## src/rtl/mpt_pkg.sv

```systemverilog
// Shared types for the MPT walker pipeline: ROB ids, walker transactions,
// fault causes and the commit-stage response record.
package mpt_pkg;

   // One bit wider than the ROB index so the all-ones "invalid" id never aliases a live entry.
   localparam int unsigned ROB_ID_W = 6;
   localparam int unsigned SPA_W    = 34;

   typedef logic [ROB_ID_W-1:0] rob_id_size_t;

   localparam rob_id_size_t ROB_ID_INVALID = '1;

   typedef enum logic [1:0] {
      ACC_READ  = 2'd0,
      ACC_WRITE = 2'd1,
      ACC_EXEC  = 2'd2,
      ACC_RSVD  = 2'd3
   } mpt_access_e;

   typedef enum logic [1:0] {
      FAULT_NONE       = 2'd0,
      FAULT_ACCESS     = 2'd1,
      FAULT_FORMAT     = 2'd2,
      FAULT_INCOMPLETE = 2'd3
   } mpt_fault_e;

   typedef struct packed {
      rob_id_size_t      id;
      logic [SPA_W-1:0]  spa;
      mpt_access_e       access_type;
      logic              completed;
      logic              format_error;
      logic              access_error;
      logic              walking;
      logic              plb_hit;
   } mptw_transaction_t;

   typedef struct packed {
      rob_id_size_t      id;
      logic [SPA_W-1:0]  spa;
      mpt_access_e       access_type;
      logic              allow;
      mpt_fault_e        fault;
   } mpt_commit_resp_t;

   // Highest-priority cause wins; an invalid id is reported as an incomplete walk.
   function automatic mpt_fault_e mpt_classify(input mptw_transaction_t t);
      if (t.id == ROB_ID_INVALID || !t.completed) return FAULT_INCOMPLETE;
      if (t.format_error)                         return FAULT_FORMAT;
      if (t.access_error)                         return FAULT_ACCESS;
      return FAULT_NONE;
   endfunction

endpackage

```

## src/rtl/fifo_v3.sv

```systemverilog
// Generic synchronous FIFO with optional fall-through; power-of-two DEPTH.
// full_o is derived from the registered count, so a pop frees space one cycle later.
module fifo_v3 #(
   parameter bit          FALL_THROUGH = 1'b0,
   parameter int unsigned DEPTH        = 4,
   parameter type         dtype        = logic
) (
   input  logic clk_i,
   input  logic rst_i,
   input  logic flush_i,
   output logic full_o,
   output logic empty_o,
   input  dtype data_i,
   input  logic push_i,
   output dtype data_o,
   input  logic pop_i
);

   localparam int unsigned PTR_W = (DEPTH > 1) ? $clog2(DEPTH) : 1;

   dtype             mem_q [DEPTH];
   logic [PTR_W-1:0] rd_ptr_q;
   logic [PTR_W-1:0] wr_ptr_q;
   logic [PTR_W:0]   count_q;
   logic             do_push;
   logic             do_pop;

   always_comb begin
      // NOTE: every signal driven here gets a default first, so no branch can leave one holding its old value (no latch).
      full_o  = (32'(count_q) == DEPTH);
      empty_o = (count_q == '0);
      data_o  = mem_q[rd_ptr_q];
      do_push = 1'b0;
      do_pop  = 1'b0;
      if (FALL_THROUGH && count_q == '0 && push_i) begin
         data_o  = data_i;
         empty_o = 1'b0;
         do_push = !pop_i;
      end else begin
         do_push = push_i && !full_o;
         do_pop  = pop_i && !empty_o;
      end
   end

   always_ff @(posedge clk_i) begin
      // NOTE: state updates use <= so every register here samples pre-edge values, independent of statement order.
      if (rst_i || flush_i) begin
         rd_ptr_q <= '0;
         wr_ptr_q <= '0;
         count_q  <= '0;
      end else begin
         if (do_push) wr_ptr_q <= wr_ptr_q + PTR_W'(1);
         if (do_pop)  rd_ptr_q <= rd_ptr_q + PTR_W'(1);
         case ({do_push, do_pop})
            2'b10:   count_q <= count_q + (PTR_W+1)'(1);
            2'b01:   count_q <= count_q - (PTR_W+1)'(1);
            default: count_q <= count_q;
         endcase
      end
   end

   // NOTE: storage is deliberately not reset; the pointers alone decide which entries are live.
   always_ff @(posedge clk_i) begin
      if (do_push) mem_q[wr_ptr_q] <= data_i;
   end

endmodule

```

## src/rtl/mpt_commit_stage.sv

```systemverilog
// Commit stage of the MPT walker: in-order ID check, allow/deny classification,
// response queueing and PLB refill. Perf counters exist only with MPT_COMMIT_PERF_COUNTERS_EN.
module mpt_commit_stage
   import mpt_pkg::*;
#(
   parameter int unsigned PIPELINE_SLAVE_DATA_WIDTH = $bits(mptw_transaction_t),
   parameter int unsigned REORDER_BUFFER_DEPTH      = 32,
   parameter int unsigned RESP_QUEUE_DEPTH          = 4
) (
   input  logic                                  clk_i,
   input  logic                                  rst_i,
   input  logic                                  flush_i,
   input  logic                                  commit_stage_slave_valid,
   output logic                                  commit_stage_slave_ready,
   input  logic [PIPELINE_SLAVE_DATA_WIDTH-1:0]  commit_stage_slave_data,
   output logic                                  resp_valid,
   input  logic                                  resp_ready,
   output logic [$bits(mpt_commit_resp_t)-1:0]   resp_data,
   output logic                                  plb_refill_valid,
   input  logic                                  plb_refill_ready,
   output logic [$bits(mptw_transaction_t)-1:0]  plb_refill_data,
   output logic                                  seq_error_o,
   output logic [31:0]                           perf_committed_o,
   output logic [31:0]                           perf_denied_o,
   output logic [31:0]                           perf_refills_o
);

   mptw_transaction_t txn;
   mptw_transaction_t refill_q;
   mpt_commit_resp_t  resp_in;
   mpt_commit_resp_t  resp_out;
   mpt_fault_e        fault;
   rob_id_size_t      expected_id_q;
   rob_id_size_t      expected_id_next;
   logic [ROB_ID_W:0] id_inc;
   logic              id_valid;
   logic              transfer;
   logic              refill_load;
   logic              refill_drain;
   logic              refill_valid_q;
   logic              seq_error_q;
   logic              queue_full;
   logic              queue_empty;

   assign txn          = mptw_transaction_t'(commit_stage_slave_data);
   assign id_valid     = (txn.id != ROB_ID_INVALID);
   assign fault        = mpt_classify(txn);
   assign refill_drain = refill_valid_q && plb_refill_ready;

   // Accepting only when the refill slot is free (or draining now) keeps plb_refill_data stable.
   assign commit_stage_slave_ready = !rst_i && !flush_i && !queue_full &&
                                     (!refill_valid_q || plb_refill_ready);
   assign transfer    = commit_stage_slave_valid && commit_stage_slave_ready;
   assign refill_load = transfer && txn.walking && !txn.plb_hit && (fault == FAULT_NONE);

   assign resp_in = '{id:          txn.id,
                      spa:         txn.spa,
                      access_type: txn.access_type,
                      allow:       (fault == FAULT_NONE),
                      fault:       fault};

   fifo_v3 #(
      .FALL_THROUGH (1'b0),
      .DEPTH        (RESP_QUEUE_DEPTH),
      .dtype        (mpt_commit_resp_t)
   ) u_resp_queue (
      .clk_i   (clk_i),
      .rst_i   (rst_i),
      .flush_i (flush_i),
      .full_o  (queue_full),
      .empty_o (queue_empty),
      .data_i  (resp_in),
      .push_i  (transfer),
      .data_o  (resp_out),
      .pop_i   (resp_valid && resp_ready)
   );

   assign resp_valid = !queue_empty;
   assign resp_data  = resp_valid ? resp_out : '0;

   // Invalid ids are not ROB entries: they neither advance nor check the expected id.
   assign id_inc           = {1'b0, txn.id} + {{ROB_ID_W{1'b0}}, 1'b1};
   assign expected_id_next = (32'(id_inc) >= REORDER_BUFFER_DEPTH) ? '0 : id_inc[ROB_ID_W-1:0];

   always_ff @(posedge clk_i) begin
      if (rst_i) begin
         expected_id_q <= '0;
         seq_error_q   <= 1'b0;
      end else if (flush_i) begin
         expected_id_q <= '0;
      end else if (transfer && id_valid) begin
         if (txn.id != expected_id_q) seq_error_q <= 1'b1;
         expected_id_q <= expected_id_next;
      end
   end

   always_ff @(posedge clk_i) begin
      if (rst_i) begin
         refill_valid_q <= 1'b0;
         refill_q       <= '0;
      end else if (flush_i) begin
         refill_valid_q <= 1'b0;
      end else if (refill_load) begin
         refill_valid_q <= 1'b1;
         refill_q       <= txn;
      end else if (refill_drain) begin
         refill_valid_q <= 1'b0;
      end
   end

   assign plb_refill_valid = refill_valid_q;
   assign plb_refill_data  = refill_q;
   assign seq_error_o      = seq_error_q;

`ifdef MPT_COMMIT_PERF_COUNTERS_EN
   logic [31:0] committed_q;
   logic [31:0] denied_q;
   logic [31:0] refills_q;

   always_ff @(posedge clk_i) begin
      if (rst_i) begin
         committed_q <= '0;
         denied_q    <= '0;
         refills_q   <= '0;
      end else begin
         if (transfer && committed_q != '1)                denied_q    <= denied_q;
         if (transfer && committed_q != '1)                committed_q <= committed_q + 32'd1;
         if (transfer && !resp_in.allow && denied_q != '1) denied_q    <= denied_q + 32'd1;
         if (refill_drain && refills_q != '1)              refills_q   <= refills_q + 32'd1;
      end
   end

   assign perf_committed_o = committed_q;
   assign perf_denied_o    = denied_q;
   assign perf_refills_o   = refills_q;
`else
   assign perf_committed_o = '0;
   assign perf_denied_o    = '0;
   assign perf_refills_o   = '0;
`endif

endmodule

```

## config.mk

```make
export PLATFORM = ihp-sg13g2
export DESIGN_NAME = mpt_commit_stage
export DESIGN_NICKNAME = d
export VERILOG_FILES = /design/src/rtl/mpt_pkg.sv /design/src/rtl/fifo_v3.sv /design/src/rtl/mpt_commit_stage.sv
export SDC_FILE = /design/constraint.sdc
export NUM_CORES = 1
export LEC_CHECK = 0
export BUFFER_PORTS_ARGS = -buffer_cell sg13g2_buf_2
export CAP_MARGIN = 40
export CORE_ASPECT_RATIO = 0.5
export CORE_MARGIN = 30
export CORE_UTILIZATION = 56
export CTS_CLUSTER_DIAMETER = 30
export CTS_CLUSTER_SIZE = 4
export DETAILED_ROUTE_END_ITERATION = 6
export PLACE_DENSITY = 0.86
export RECOVER_POWER = 25
export SYNTH_ARGS = -nofsm -noshare
export SYNTH_HDL_FRONTEND = slang
export SYNTH_SLANG_ARGS = --single-unit
```

## constraint.sdc

```tcl
create_clock -name clk_i -period 1.9 [get_ports clk_i]
set_clock_uncertainty 0.2 [all_clocks]
set_input_delay 0.19 -clock clk_i [delete_from_list [all_inputs] [get_ports clk_i]]
set_output_delay 0.19 -clock clk_i [all_outputs]
set_load 0.03 [all_outputs]
```

== After elaboration in Yosys (flattened, before gate mapping) ==
Memories as Yosys holds them, arrays and structs flattened. A register that Yosys moved wholly into a read port is not among the register bits.
Cells that the tools add are included.
Storage, ports and cells
  output and inout port bits: 192
  bits of input ports: 53
  memories: 1
  word-level logic and storage cells: 78
  RAM bits: 180
  flip-flop bits (word level): 62
Cells by class
  $lt $le $gt $ge: 1
  muxes and demuxes: 21
  add/sub/neg operators: 5
  reductions and logical operators: 29
  bitwise operators: 1
  equality and inequality tests: 6
Memories
  u_resp_queue.mem_q: depth 4, width 45, rd ports 1, clocked after memory_dff 1, write ports 1, line fifo_v3.sv:21  | dtype mem_q [DEPTH];
Operators with widths (number)
  $mux 45: 1
  $mux 2: 8
  $logic_and 1x1->1: 12
  $mux 1: 10
  $add 6x1->7 const B: 1
  $ge 7x6->1 const B: 1
  $logic_not 1->1: 7
  $eq 6x6->1 const B: 1
  $mux 6: 1
  $ne 6x6->1: 1
  $ne 6x6->1 const B: 1
  $pmux 3 s2: 1
  $add 2x1->2 const B: 2
  $reduce_bool 2->1: 2
  $add 3x1->3 const B: 1
  $eq 3x3->1 const B: 1
  $logic_not 3->1: 1
  $logic_or 1x1->1: 3
  $reduce_and 3->1: 1
  $sub 3x1->3 const B: 1
  $eq 2x1->1 const B: 1
  $eq 2x2->1 const B: 1
  $logic_not 2->1: 1
  $reduce_and 2->1: 1
  other kinds (2): 2

== Logic depth before layout (Yosys ltp) ==
Gate-level depths: netlist (run 1).
  word-level depth: 12
  depth in mapped cells: 10

== Cells and area by module ==
A second synthesis (run 1) with hierarchy kept.
Unflattened totals
  cells, all modules: 877
  area, all modules: 21656.6 µm²
Modules (own cells, without submodules)
  fifo_v3: area an instance 15739.9 µm², cells each 498, times used 1, sequential area each 9258.9 µm²
  mpt_commit_stage: area an instance 5916.7 µm², cells each 379, times used 1, sequential area each 2645.4 µm²

== Worst setup path before layout (run 1) ==
Ideal clock, no wire load.
  path type: input-to-reg
  start point: input flush_i
  end point: register refill_q (netlist bit plb_refill_data[19])
  setup time: 122 ps
  arrival: 1271 ps
  path buffers: 4
  data required time: 1578 ps
  stages: 9
  path slack: 308 ps
  cells stage by stage: or2_1 -> buf_8 -> a221oi_1 -> buf_8 -> nand2_2 -> nor4_2 -> buf_8 -> buf_16 -> mux2_1
On the way
  word-level cells in the longest chain between the ends: 9
  elaborated cells on any way between the ends: 10
Ends and longest elaborated chain
  start, declared: line mpt_commit_stage.sv:12  | input logic flush_i,
  $logic_not 1->1: line mpt_commit_stage.sv:51  | assign commit_stage_slave_ready = !rst_i && !flush_i && !queue_full &&
  $logic_and 1x1->1 (3 in series): line mpt_commit_stage.sv:51
  named net commit_stage_slave_ready: line mpt_commit_stage.sv:14  | output logic commit_stage_slave_ready,
  $logic_and 1x1->1: line mpt_commit_stage.sv:53  | assign transfer = commit_stage_slave_valid && commit_stage_slave_ready;
  $logic_and 1x1->1 (3 in series): line mpt_commit_stage.sv:54  | assign refill_load = transfer && txn.walking && !txn.plb_hit && (fault == FAULT_NONE);
  $reduce_and 2->1 (no source line)
  end signal, assigned: line mpt_commit_stage.sv:105  | refill_q <= txn;
  end, declared: line mpt_commit_stage.sv:29  | mptw_transaction_t refill_q;
The timed path passes the listed nets, and every way through them passes these cells.
A chain may end at the register's enable or synchronous reset.

== Worst setup path in the final report (run 1) ==
  start point: input commit_stage_slave_data[45]
  end point: register refill_q (netlist bit plb_refill_data[26])
On the way
  word-level cells in the longest chain between the ends: 7
Ends and longest elaborated chain
  start, declared: line mpt_commit_stage.sv:15  | input logic [PIPELINE_SLAVE_DATA_WIDTH-1:0] commit_stage_slave_data,
  $eq 6x6->1: line mpt_pkg.sv:48  | if (t.id == ROB_ID_INVALID || !t.completed) return FAULT_INCOMPLETE;
  $logic_or 1x1->1: line mpt_pkg.sv:48
  $mux 1: line mpt_pkg.sv:48
  $mux 2: line mpt_pkg.sv:49  | if (t.format_error) return FAULT_FORMAT;
  $logic_not 2->1: line mpt_commit_stage.sv:54
  $logic_and 1x1->1: line mpt_commit_stage.sv:54
  $reduce_and 2->1 (no source line)
Every way passes these cells.

==> results of run 1 <==
power breakdown:
part / total, W / internal, W / switching, W
Combinational: 0.000957 / 0.000448 / 0.000509
Sequential: 0.00748 / 0.00734 / 0.000143
Clock: 0.00846 / 0.00614 / 0.00231
metrics by stage:
step                std cells  cell area (um2)  utilization [%]
finish                   1498            29100             77.8
global route             1498            29100             77.8
CTS                      1483            29000             77.5
detailed placement       1338            24400             65.1
global placement         1338            24400             65.1
floorplan                1253            23700                -
cell families after synthesis:
kind of cell	count (synthesis)	synth area share, %
compound gates	33	1.48
xor+xnor	13	0.887
buf+inv	177	7.59
flops	243	56.0
mux	251	25.6
other cells	2	0.0683
simple gates	197	8.36
path summary, 6_finish.rpt:
path / startpoint / to / slack [ns] / cells after the start
min reg2reg: plb_refill_data[0]$_SDFFE_PP0P_ / plb_refill_data[0]$_SDFFE_PP0P_ / 0.10 / 2
min: plb_refill_ready / u_resp_queue.count_q[2]$_SDFFE_PP0P_ / 0.09 / 6
max reg2reg: u_resp_queue.count_q[0]$_SDFFE_PP0P_ / u_resp_queue.mem_q[1][44]$_DFFE_PP_ / 0 / 9
max: commit_stage_slave_data[45] / plb_refill_data[26]$_SDFFE_PP0P_ / -0.01 / 10
per-layer routing:
| metal | vias up | part of all wire, % | global-route usage, % |
|---|---|---|---|
| Metal1 | 4143 | - | - |
| Metal4 | 12 | 7.8 | 0.481 |
| Metal5 | - | 0.097 | 0 |
| Metal3 | 486 | 37 | 13.8 |
| Metal2 | 4379 | 56 | 27.4 |
flip-flops by register name, summed over array words and instances (netlist names), named ones only:
register	count
plb_refill_valid	1
seq_error_o	1
expected_id_q	5
u_resp_queue.count_q	3
u_resp_queue.mem_q	180
u_resp_queue.rd_ptr_q	2
u_resp_queue.wr_ptr_q	2
plb_refill_data	47
placed cells by master (no fill, tap or decap), types with 2 or more instances in the layout:
cell type,synthesis,final
a221oi_1,2,2
mux2_1,206,206
tielo,1,96
o21ai_1,23,23
nor4_1,2,2
nand4_1,6,6
nor2b_1,85,85
and2_1,45,45
nand2_1,22,22
a21oi_1,7,7
xnor2_1,2,2
buf_1,124,117
buf_4,7,17
inv_1,14,21
nand2b_1,2,2
dlygate4sd3_1,0,56
nor2_1,9,9
or2_1,3,3
mux4_1,45,45
xor2_1,11,11
dfrbpq_1,243,242
tiehi,1,243
buf_2,21,124
nand3_1,11,11
nor3_1,6,6
buf_16,4,80
buf_8,7,6
final cells by class:
cell class | count | area [um2] | area share, %
inverter | 14 | 76.2 | 0.262
tie | 339 | 2460 | 8.45
clock inverter | 8 | 45.4 | 0.156
multi-input combinational | 494 | 7730 | 26.5
sequential | 243 | 11900 | 40.9
timing repair buffer | 319 | 3250 | 11.2
clock buffer | 81 | 3650 | 12.5
timing repair:
action,in CTS,in global routing
pin swaps,0,9
setup buffers,0,15
hold buffers,56,0
gates resized for setup,6,22
endpoints found under the hold margin,232,0
setup endpoints to repair,17,223
tightest hold or removal path, delay by kind of cell:
kind / cells / cell delay, ns
buffers and inverters: 1 / 0.06
and+or+nand+nor: 5 / 0.39
==> flow_summary.json, run 1 <==
{
  "first_global_vias": 9187,
  "max_freq_mhz": 522,
  "drt_first_pass_iters": 5,
  "fin_setup_tns_ns": -0.0479,
  "syn_to_final_growth_pct": 37.0,
  "path_buf_inv": 5,
  "cp_max_fo": 8,
  "outcome": "finished with violations",
  "row_count": 36,
  "cts.sink_count": 243,
  "setup-violations-final": 8,
  "yosys.area.top_type_share_pct": 56.0,
  "cellLeakagePower_nw": 819,
  "synthCells": 916,
  "synth_cell_types": 33,
  "drt_wl_total_um": 56900,
  "hold_ws_ns": 0.0911,
  "yosysTopAreaCell": "dfrbpq_1",
  "route.vias.total": 9020,
  "hold_class": "input port to flip-flop",
  "cpPeakStageDelay_ns": 0.37,
  "crit_path_end_kind": "flip-flop",
  "synth.avg_cell_area_um2": 23.2,
  "vias_per_cell": 6.02,
  "wl_metal2_um": 31600,
  "n_fill_cell": 1218,
  "grt-ovfl-total": 0,
  "grt_setup_unrepaired": "yes",
  "port_buffers": 148,
  "synth_seq_area_share_pct": 56.0,
  "synthTopCellsByArea": "dfrbpq_1, mux2_1, mux4_1",
  "worst_pin_slew_ns": 0.311,
  "ys_warn_count": 1,
  "period_needed_ns": 1.91,
  "grt_pass1_wl_um": 76300,
  "clk_pin_slew_ns": 0.02,
  "syn_area_mm2": 0.0213,
  "cap_violations": 0,
  "track_usage_pct": 10.1,
  "ir_drop_v": 0.0114,
  "wl_metal4_um": 4420,
  "critPathRequiredTime_ns": 1.96,
  "powerDensity_mw_per_mm2": 580,
  "cp_common_cell": "buf_2",
  "numCtsBuffers": 80,
  "die_h_um": 198,
  "setup_slack_ns": -0.0143,
  "synth_commonest_cells": "dfrbpq_1, mux2_1, buf_1",
  "violations": "fanout limit, setup timing",
  "drive_gt1_share_pct": 15.5,
  "finalPower_w": 0.0169,
  "slew_viol_final": 0,
  "period_share_pct": 101,
  "die_area_mm2": 0.0664,
  "ys_ff_latch": 243,
  "grt_max_degree": 17,
  "wl_per_cell_um": 38.0,
  "ant_nets": 0,
  "root_buffer": "buf_8",
  "drv_fanout": 1,
  "n_antenna_cell": 0,
  "cts_max_level": 4,
  "path_cells": "dlygate4sd3_1, buf_2, nand2_1, o21ai_1, buf_2, or3_2, nor4_2, buf_4, buf_2, mux2_1",
  "drc": 0,
  "clock_path_buffers": 3,
  "critPathTopFamily": "buffers and inverters",
  "nNetsFinal": 1544,
  "coreArea_mm2": 0.0374,
  "max_slew_margin_pct": 87.6,
  "detailed_place_hpwl_um": 34000,
  "worstSetupPathType": "input port to flip-flop",
  "drt_iter0_drc": 663,
  "critical_path.startpoint_type": "input port",
  "crit_slowest_cell": "dlygate4sd3_1",
  "io_pins": 245,
  "nWellTaps": 0,
  "place_congestion": 0.553,
  "wl_metal3_um": 20800,
  "synthMostInstantiatedCell": "dfrbpq_1",
  "dpl_worst_slack_ns": 0.0273,
  "antenna_found_initial": 0,
  "die_w_um": 336,
  "start_util_pct": 56.8,
  "hold_viol_final": 0,
  "clk_latency_ns": 0.38,
  "worstPathArrival_ns": 1.97,
  "synth_ff_type": "dfrbpq_1",
  "cts_tree": "built"
}
Note: power is estimated with default switching activity, not from simulation.
==> run 2: changes to the inputs <==
--- a/config.mk
+++ b/config.mk
@@ -9,11 +9,11 @@
 export CAP_MARGIN = 40
 export CORE_ASPECT_RATIO = 0.5
 export CORE_MARGIN = 30
-export CORE_UTILIZATION = 56
+export CORE_UTILIZATION = 50
 export CTS_CLUSTER_DIAMETER = 30
 export CTS_CLUSTER_SIZE = 4
 export DETAILED_ROUTE_END_ITERATION = 6
-export PLACE_DENSITY = 0.86
+export PLACE_DENSITY = 0.81
 export RECOVER_POWER = 25
 export SYNTH_ARGS = -nofsm -noshare
 export SYNTH_HDL_FRONTEND = slang
==> constraint.sdc (replaced) <==
create_clock -name clk_i -period 1.55 [get_ports clk_i]
set_clock_uncertainty 0.2 [all_clocks]
set_input_delay 0.155 -clock clk_i [delete_from_list [all_inputs] [get_ports clk_i]]
set_output_delay 0.155 -clock clk_i [all_outputs]
set_load 0.03 [all_outputs]
==> run 2 against run 1 <==
Compared with the run above: the flow still finishes with violations (fanout limit, setup timing); sequential share of layout area shrank 3.2 points; clock power grew 25%; utilization shrank 2.2 points; via count grew 8.2%; highest routed layer unchanged; global-route usage shrank 0.34 points; count of clock-buffer cells in the layout is the same; critical path depth shrank 1; largest cell class unchanged.
==> flow_summary.json, run 2 (synthesis results as in run 1) <==
{
  "vias_per_cell": 6.39,
  "numCtsBuffers": 81,
  "die_area_mm2": 0.0724,
  "worst_pin_slew_ns": 0.325,
  "cpPeakStageDelay_ns": 0.19,
  "layout_commonest_cell": "tiehi",
  "ir_drop_v": 0.0104,
  "clk_pin_slew_ns": 0.02,
  "period_share_pct": 110,
  "critical_path.startpoint_type": "flip-flop",
  "syn_to_final_growth_pct": 48.8,
  "start_util_pct": 50.8,
  "cts_tree": "built",
  "path_buf_inv": 5,
  "cp_max_fo": 8,
  "final_util_pct": 75.6,
  "first_global_vias": 9290,
  "cap_violations": 0,
  "worstSetupPathType": "flip-flop to flip-flop",
  "track_usage_pct": 9.71,
  "fin_cells": 1526,
  "critPathRequiredTime_ns": 1.52,
  "setup-violations-final": 243,
  "min_path_cells": 4,
  "drc": 0,
  "die_h_um": 206,
  "antenna_found_initial": 0,
  "max_slew_margin_pct": 87.0,
  "worstPathArrival_ns": 1.68,
  "regMostFlops": "u_resp_queue.mem_q",
  "hold_class": "input port to flip-flop",
  "n_antenna_cell": 0,
  "final_area_mm2": 0.0316,
  "clk_latency_ns": 0.31,
  "outcome": "finished with violations",
  "cts_max_level": 4,
  "slew_viol_final": 0,
  "drt_wl_total_um": 67700,
  "grt_setup_unrepaired": "yes",
  "path_cells": "nor2b_2, a221oi_1, buf_2, buf_8, nand4_1, buf_2, buf_16, buf_16, mux2_1",
  "ant_nets": 0,
  "detailed_place_hpwl_um": 34800,
  "powerDensity_mw_per_mm2": 665,
  "violations": "fanout limit, setup timing",
  "row_count": 38,
  "post_dp_cell_area_mm2": 0.0249,
  "drt_iter0_drc": 919,
  "drive_gt1_share_pct": 21.6,
  "dp_cells": 1363,
  "layout_common_cells": "tiehi, dfrbpq_1, mux2_1, buf_16, tielo",
  "cts.sink_count": 243,
  "clock_path_buffers": 3,
  "wl_per_cell_um": 44.4,
  "crit_slowest_cell": "dfrbpq_2",
  "max_freq_mhz": 584,
  "grt_pass1_wl_um": 78800,
  "grt_max_degree": 17,
  "drv_fanout": 1,
  "grt-ovfl-total": 0,
  "dpl_worst_slack_ns": -0.133,
  "n_fill_cell": 1275,
  "drt_first_pass_iters": 5,
  "io_pins": 245,
  "root_buffer": "buf_16",
  "die_w_um": 352,
  "route.vias.total": 9758,
  "cp_num_cells": 9,
  "reg2reg_depth": 9,
  "port_buffers": 148,
  "largest_reg_flops": 180,
  "nNetsFinal": 1570,
  "place_congestion": 0.588,
  "coreArea_mm2": 0.0419,
  "hold_viol_final": 0,
  "cellLeakagePower_nw": 1040,
  "crit_path_end_kind": "flip-flop",
  "period_needed_ns": 1.71,
  "setup_slack_ns": -0.162,
  "nWellTaps": 0,
  "critPathTopFamily": "buffers and inverters"
}
[run 2: changes by cell type in the layout (fill, tap and decap cells not counted), moves of 8 or more]
cell           delta
and2_1           -13
buf_2            -39
nand2_1           -8
buf_4            +25
buf_1            -33
dlygate4sd3_1    -12
and2_2           +13
buf_16           +40
buf_8            +44
nand2_2           +8
[run 2: worst paths after layout]
kind / endpoint / slack, ns / from
setup reg to reg: u_resp_queue.mem_q[3][38]$_DFFE_PP_ / -0.16 / u_resp_queue.count_q[2]$_SDFFE_PP0P_
setup / recovery: u_resp_queue.mem_q[3][38]$_DFFE_PP_ / -0.16 / u_resp_queue.count_q[2]$_SDFFE_PP0P_
hold / removal: plb_refill_data[46]$_SDFFE_PP0P_ / 0.04 / commit_stage_slave_data[46]
hold reg to reg: expected_id_q[0]$_SDFFE_PP0P_ / 0.10 / expected_id_q[0]$_SDFFE_PP0P_
[run 2: repair_timing]
| item | 4_1_cts | 5_1_grt |
|---|---|---|
| resized for setup | 102 | 129 |
| pin swaps | 5 | 11 |
| endpoints found under the setup margin | 237 | 263 |
| hold buffers | 44 | 0 |
| setup buffers | 11 | 20 |
| hold endpoints to repair | 205 | 0 |
| gates cloned | 0 | 0 |
[run 2: worst reg2reg max path: cells and delay by family (launching register included)]
family	cells	stage delay, ns
buffers and inverters	5	0.62
and+or+nand+nor	2	0.26
DFF	1	0.19
muxes	1	0.17
AOI/OAI and AO/OA	1	0.14
[run 2: final cells by class]
class                   count  area, um2  share of cell area, %
clock buffers              81       3670                   11.6
clock inverters            11       63.5                  0.201
inverters                  14       76.2                  0.241
multi-input cells         494       7800                   24.7
flip-flops and latches    243      11900                   37.6
tie cells                 339       2460                   7.78
repair buffers            344       5660                   17.9
[run 2: metal layers]
metal   up-vias  track usage (%)  wire length (um)
Metal1     4220                -                 -
Metal2     4951             25.9             36600
Metal3      583             14.0             25200
Metal4        4            0.248              5930
Metal5        -                0                25
[run 2: power by group]
| part | internal (W) | total, W | switching, W |
|---|---|---|---|
| sequential | 0.00900 | 0.00920 | 0.000203 |
| clock | 0.00759 | 0.0106 | 0.00297 |
| combinational | 0.000612 | 0.00130 | 0.000683 |
| total | 0.0172 | 0.0210 | 0.00385 |
[run 2: through the flow]
stage	TNS (ns)	hold WS [ns]	total power, W
after floorplan	-0.264	0.0619	0.00994
after global placement	-11.47	0.0649	0.0101
after detailed placement	-13.70	0.0705	0.0102
after CTS	-0.627	0.0184	0.0205
after global routing	-23.63	0.0362	0.0214
final	-14.33	0.0375	0.0210
==> run 3: changes to the inputs <==
--- a/config.mk
+++ b/config.mk
@@ -6,14 +6,13 @@
 export NUM_CORES = 1
 export LEC_CHECK = 0
 export BUFFER_PORTS_ARGS = -buffer_cell sg13g2_buf_2
-export CAP_MARGIN = 40
 export CORE_ASPECT_RATIO = 0.5
 export CORE_MARGIN = 30
 export CORE_UTILIZATION = 50
 export CTS_CLUSTER_DIAMETER = 30
 export CTS_CLUSTER_SIZE = 4
 export DETAILED_ROUTE_END_ITERATION = 6
-export PLACE_DENSITY = 0.81
+export PLACE_DENSITY = 0.78
 export RECOVER_POWER = 25
 export SYNTH_ARGS = -nofsm -noshare
 export SYNTH_HDL_FRONTEND = slang
==> run 3 against run 2 <==
Compared with the run above: the run still ends with fanout limit, setup timing unresolved; utilization up 2.5 points; power up 8.1%; hold slack worse by 0.012 ns; sequential share of layout area down 1.2 points; global-route usage down 0.25 points; count of clock-buffer cells in the layout up 16; worst setup slack worse by 0.023 ns; cell area up 3.3%; wire length down 6.0%.
==> flow_summary.json, run 3 (synthesis results as in run 1) <==
{
  "outcome": "finished with violations",
  "violations": "fanout limit, setup timing",
  "pwr-share-comb_pct": 5.6,
  "cellLeakagePower_nw": 998,
  "dp_cells": 1356,
  "layout_commonest_cell": "tiehi",
  "max_slew_margin_pct": 89.2,
  "period_share_pct": 112,
  "hold_class": "input port to flip-flop",
  "period_needed_ns": 1.73,
  "final_area_mm2": 0.0327,
  "root_buffer": "buf_16",
  "regMostFlops": "u_resp_queue.mem_q",
  "wl_per_cell_um": 40.6,
  "cpPeakStageDelay_ns": 0.24,
  "grt_setup_unrepaired": "yes",
  "wl_metal2_um": 34600,
  "clk_pin_slew_ns": 0.02,
  "p_clk_share_pct": 54.1,
  "hold_viol_final": 0,
  "p_seq_share_pct": 40.3,
  "setup_slack_ns": -0.185,
  "fin_cells": 1567,
  "n_fill_cell": 1231,
  "powerDensity_mw_per_mm2": 696,
  "drt_first_pass_iters": 5,
  "min-delay-start": "commit_stage_slave_data[44]",
  "vias_per_cell": 6.11,
  "hold_ws_ns": 0.0257,
  "die_h_um": 206,
  "post_dp_cell_area_mm2": 0.0250,
  "wl_metal4_um": 4860,
  "min_path_cells": 3,
  "path_cells": "nor2b_2, a221oi_1, buf_2, nand4_1, buf_2, buf_16, buf_16, o21ai_1",
  "reg2reg_from": "u_resp_queue.count_q[2]$_SDFFE_PP0P_",
  "reg2reg_depth": 8,
  "start_util_pct": 50.8,
  "drv_fanout": 1,
  "largest_reg_flops": 180,
  "io_pins": 245,
  "coreArea_mm2": 0.0419,
  "numCtsBuffers": 83,
  "drt_iter0_drc": 748,
  "drive_gt1_share_pct": 24.1,
  "drc": 0,
  "crit_start": "u_resp_queue.count_q[2]$_SDFFE_PP0P_",
  "detailed_place_hpwl_um": 34100,
  "critical_path.startpoint_type": "flip-flop",
  "slew_viol_final": 0,
  "crit_slowest_cell": "a221oi_1",
  "ant_nets": 0,
  "worst_pin_slew_ns": 0.270,
  "clk_latency_ns": 0.31,
  "track_usage_pct": 9.45,
  "worstPathArrival_ns": 1.69,
  "grt_max_degree": 17,
  "port_buffers": 148,
  "grt_pass1_wl_um": 77400,
  "p_switching_w": 0.00404,
  "wl_metal3_um": 24200,
  "place_congestion": 0.576,
  "cp_max_fo": 8,
  "worstSetupPathType": "flip-flop to flip-flop",
  "layout_common_cells": "tiehi, dfrbpq_1, mux2_1, buf_16, buf_2",
  "grt-ovfl-total": 0,
  "setup-violations-final": 262,
  "nWellTaps": 0,
  "crit_path_end_kind": "flip-flop",
  "multi_input_area_mm2": 0.00779,
  "cap_violations": 0,
  "die_w_um": 352,
  "seq_area_mm2": 0.0119,
  "n_antenna_cell": 0,
  "power_switching_share_pct": 17.8,
  "drt_wl_total_um": 63700,
  "die_area_mm2": 0.0724,
  "cts_tree": "built",
  "cts_max_level": 4,
  "internal_power_w": 0.0187,
  "max_freq_mhz": 576,
  "syn_to_final_growth_pct": 53.7,
  "first_global_vias": 9442,
  "cts.sink_count": 243,
  "critPathRequiredTime_ns": 1.50,
  "route.vias.total": 9573,
  "ir_drop_v": 0.00866,
  "clock_path_buffers": 3,
  "antenna_found_initial": 0,
  "row_count": 38,
  "nNetsFinal": 1595
}
run 3: cell count changes in the layout (fill, tap and decap cells not counted), moves of 2 or more:
cell	before	now
buf_8	50	63
a21oi_2	2	0
a21oi_1	5	7
inv_1	23	19
buf_1	84	77
buf_16	120	132
dfrbpq_2	3	5
dlygate4sd3_1	44	48
buf_2	85	102
inv_2	2	8
dfrbpq_1	240	238
run 3: stage by stage:
step / utilization, % / total power, W / setup TNS (ns) / setup WS (ns)
floorplan: - / 0.00994 / -0.264 / -0.00749
global placement: 59.7 / 0.0101 / -8.67 / -0.111
detailed placement: 59.7 / 0.0102 / -11.00 / -0.132
CTS: 74.2 / 0.0223 / -1.14 / -0.0424
global route: 78.1 / 0.0231 / -44.39 / -0.302
finish: 78.1 / 0.0227 / -22.86 / -0.185
run 3: repair_timing:
item / 4_1_cts / 5_1_grt
setup buffers: 18 / 39
endpoints found under the setup margin: 176 / 267
hold buffers: 48 / 0
hold endpoints to repair: 211 / 0
resized for setup: 104 / 139
pin swaps: 9 / 16
gates cloned: 0 / 0
run 3: cell type report:
| class | instances | share of cell area [%] |
|---|---|---|
| Inverter | 14 | 0.233 |
| Multi-Input combinational cell | 494 | 23.8 |
| Timing Repair Buffer | 367 | 18.2 |
| Clock buffer | 97 | 13.5 |
| Clock inverter | 13 | 0.261 |
| Tie cell | 339 | 7.53 |
| Sequential cell | 243 | 36.5 |
run 3: path summary, 6_finish.rpt:
check / endpoint / slack (ns)
setup / recovery: u_resp_queue.mem_q[2][2]$_DFFE_PP_ / -0.18
hold / removal: u_resp_queue.mem_q[1][42]$_DFFE_PP_ / 0.03
setup reg to reg: u_resp_queue.mem_q[2][2]$_DFFE_PP_ / -0.18
hold reg to reg: expected_id_q[0]$_SDFFE_PP0P_ / 0.10
run 3: critical path, delay by kind of cell (launching register included):
family                 cells  cell delay [ns]
buffers and inverters      4             0.54
AO/OA/AOI/OAI              2             0.39
AND/OR/NAND/NOR            2             0.24
flip-flops                 1             0.19
run 3: routing by layer:
| metal | GRT usage [%] | part of all wire (%) |
|---|---|---|
| Metal5 | 0.0520 | 0.12 |
| Metal4 | 0.808 | 7.6 |
| Metal3 | 13.7 | 38 |
| Metal2 | 24.4 | 54 |
run 3: power groups by stage:
stage | clock [W] | combinational (W) | sequential (W)
detailed placement | 0 | 0.000971 | 0.00918
finish | 0.0123 | 0.00128 | 0.00917
global placement | 0 | 0.000953 | 0.00917
CTS | 0.0121 | 0.00109 | 0.00913
global route | 0.0126 | 0.00135 | 0.00918
floorplan | 0 | 0.000809 | 0.00913
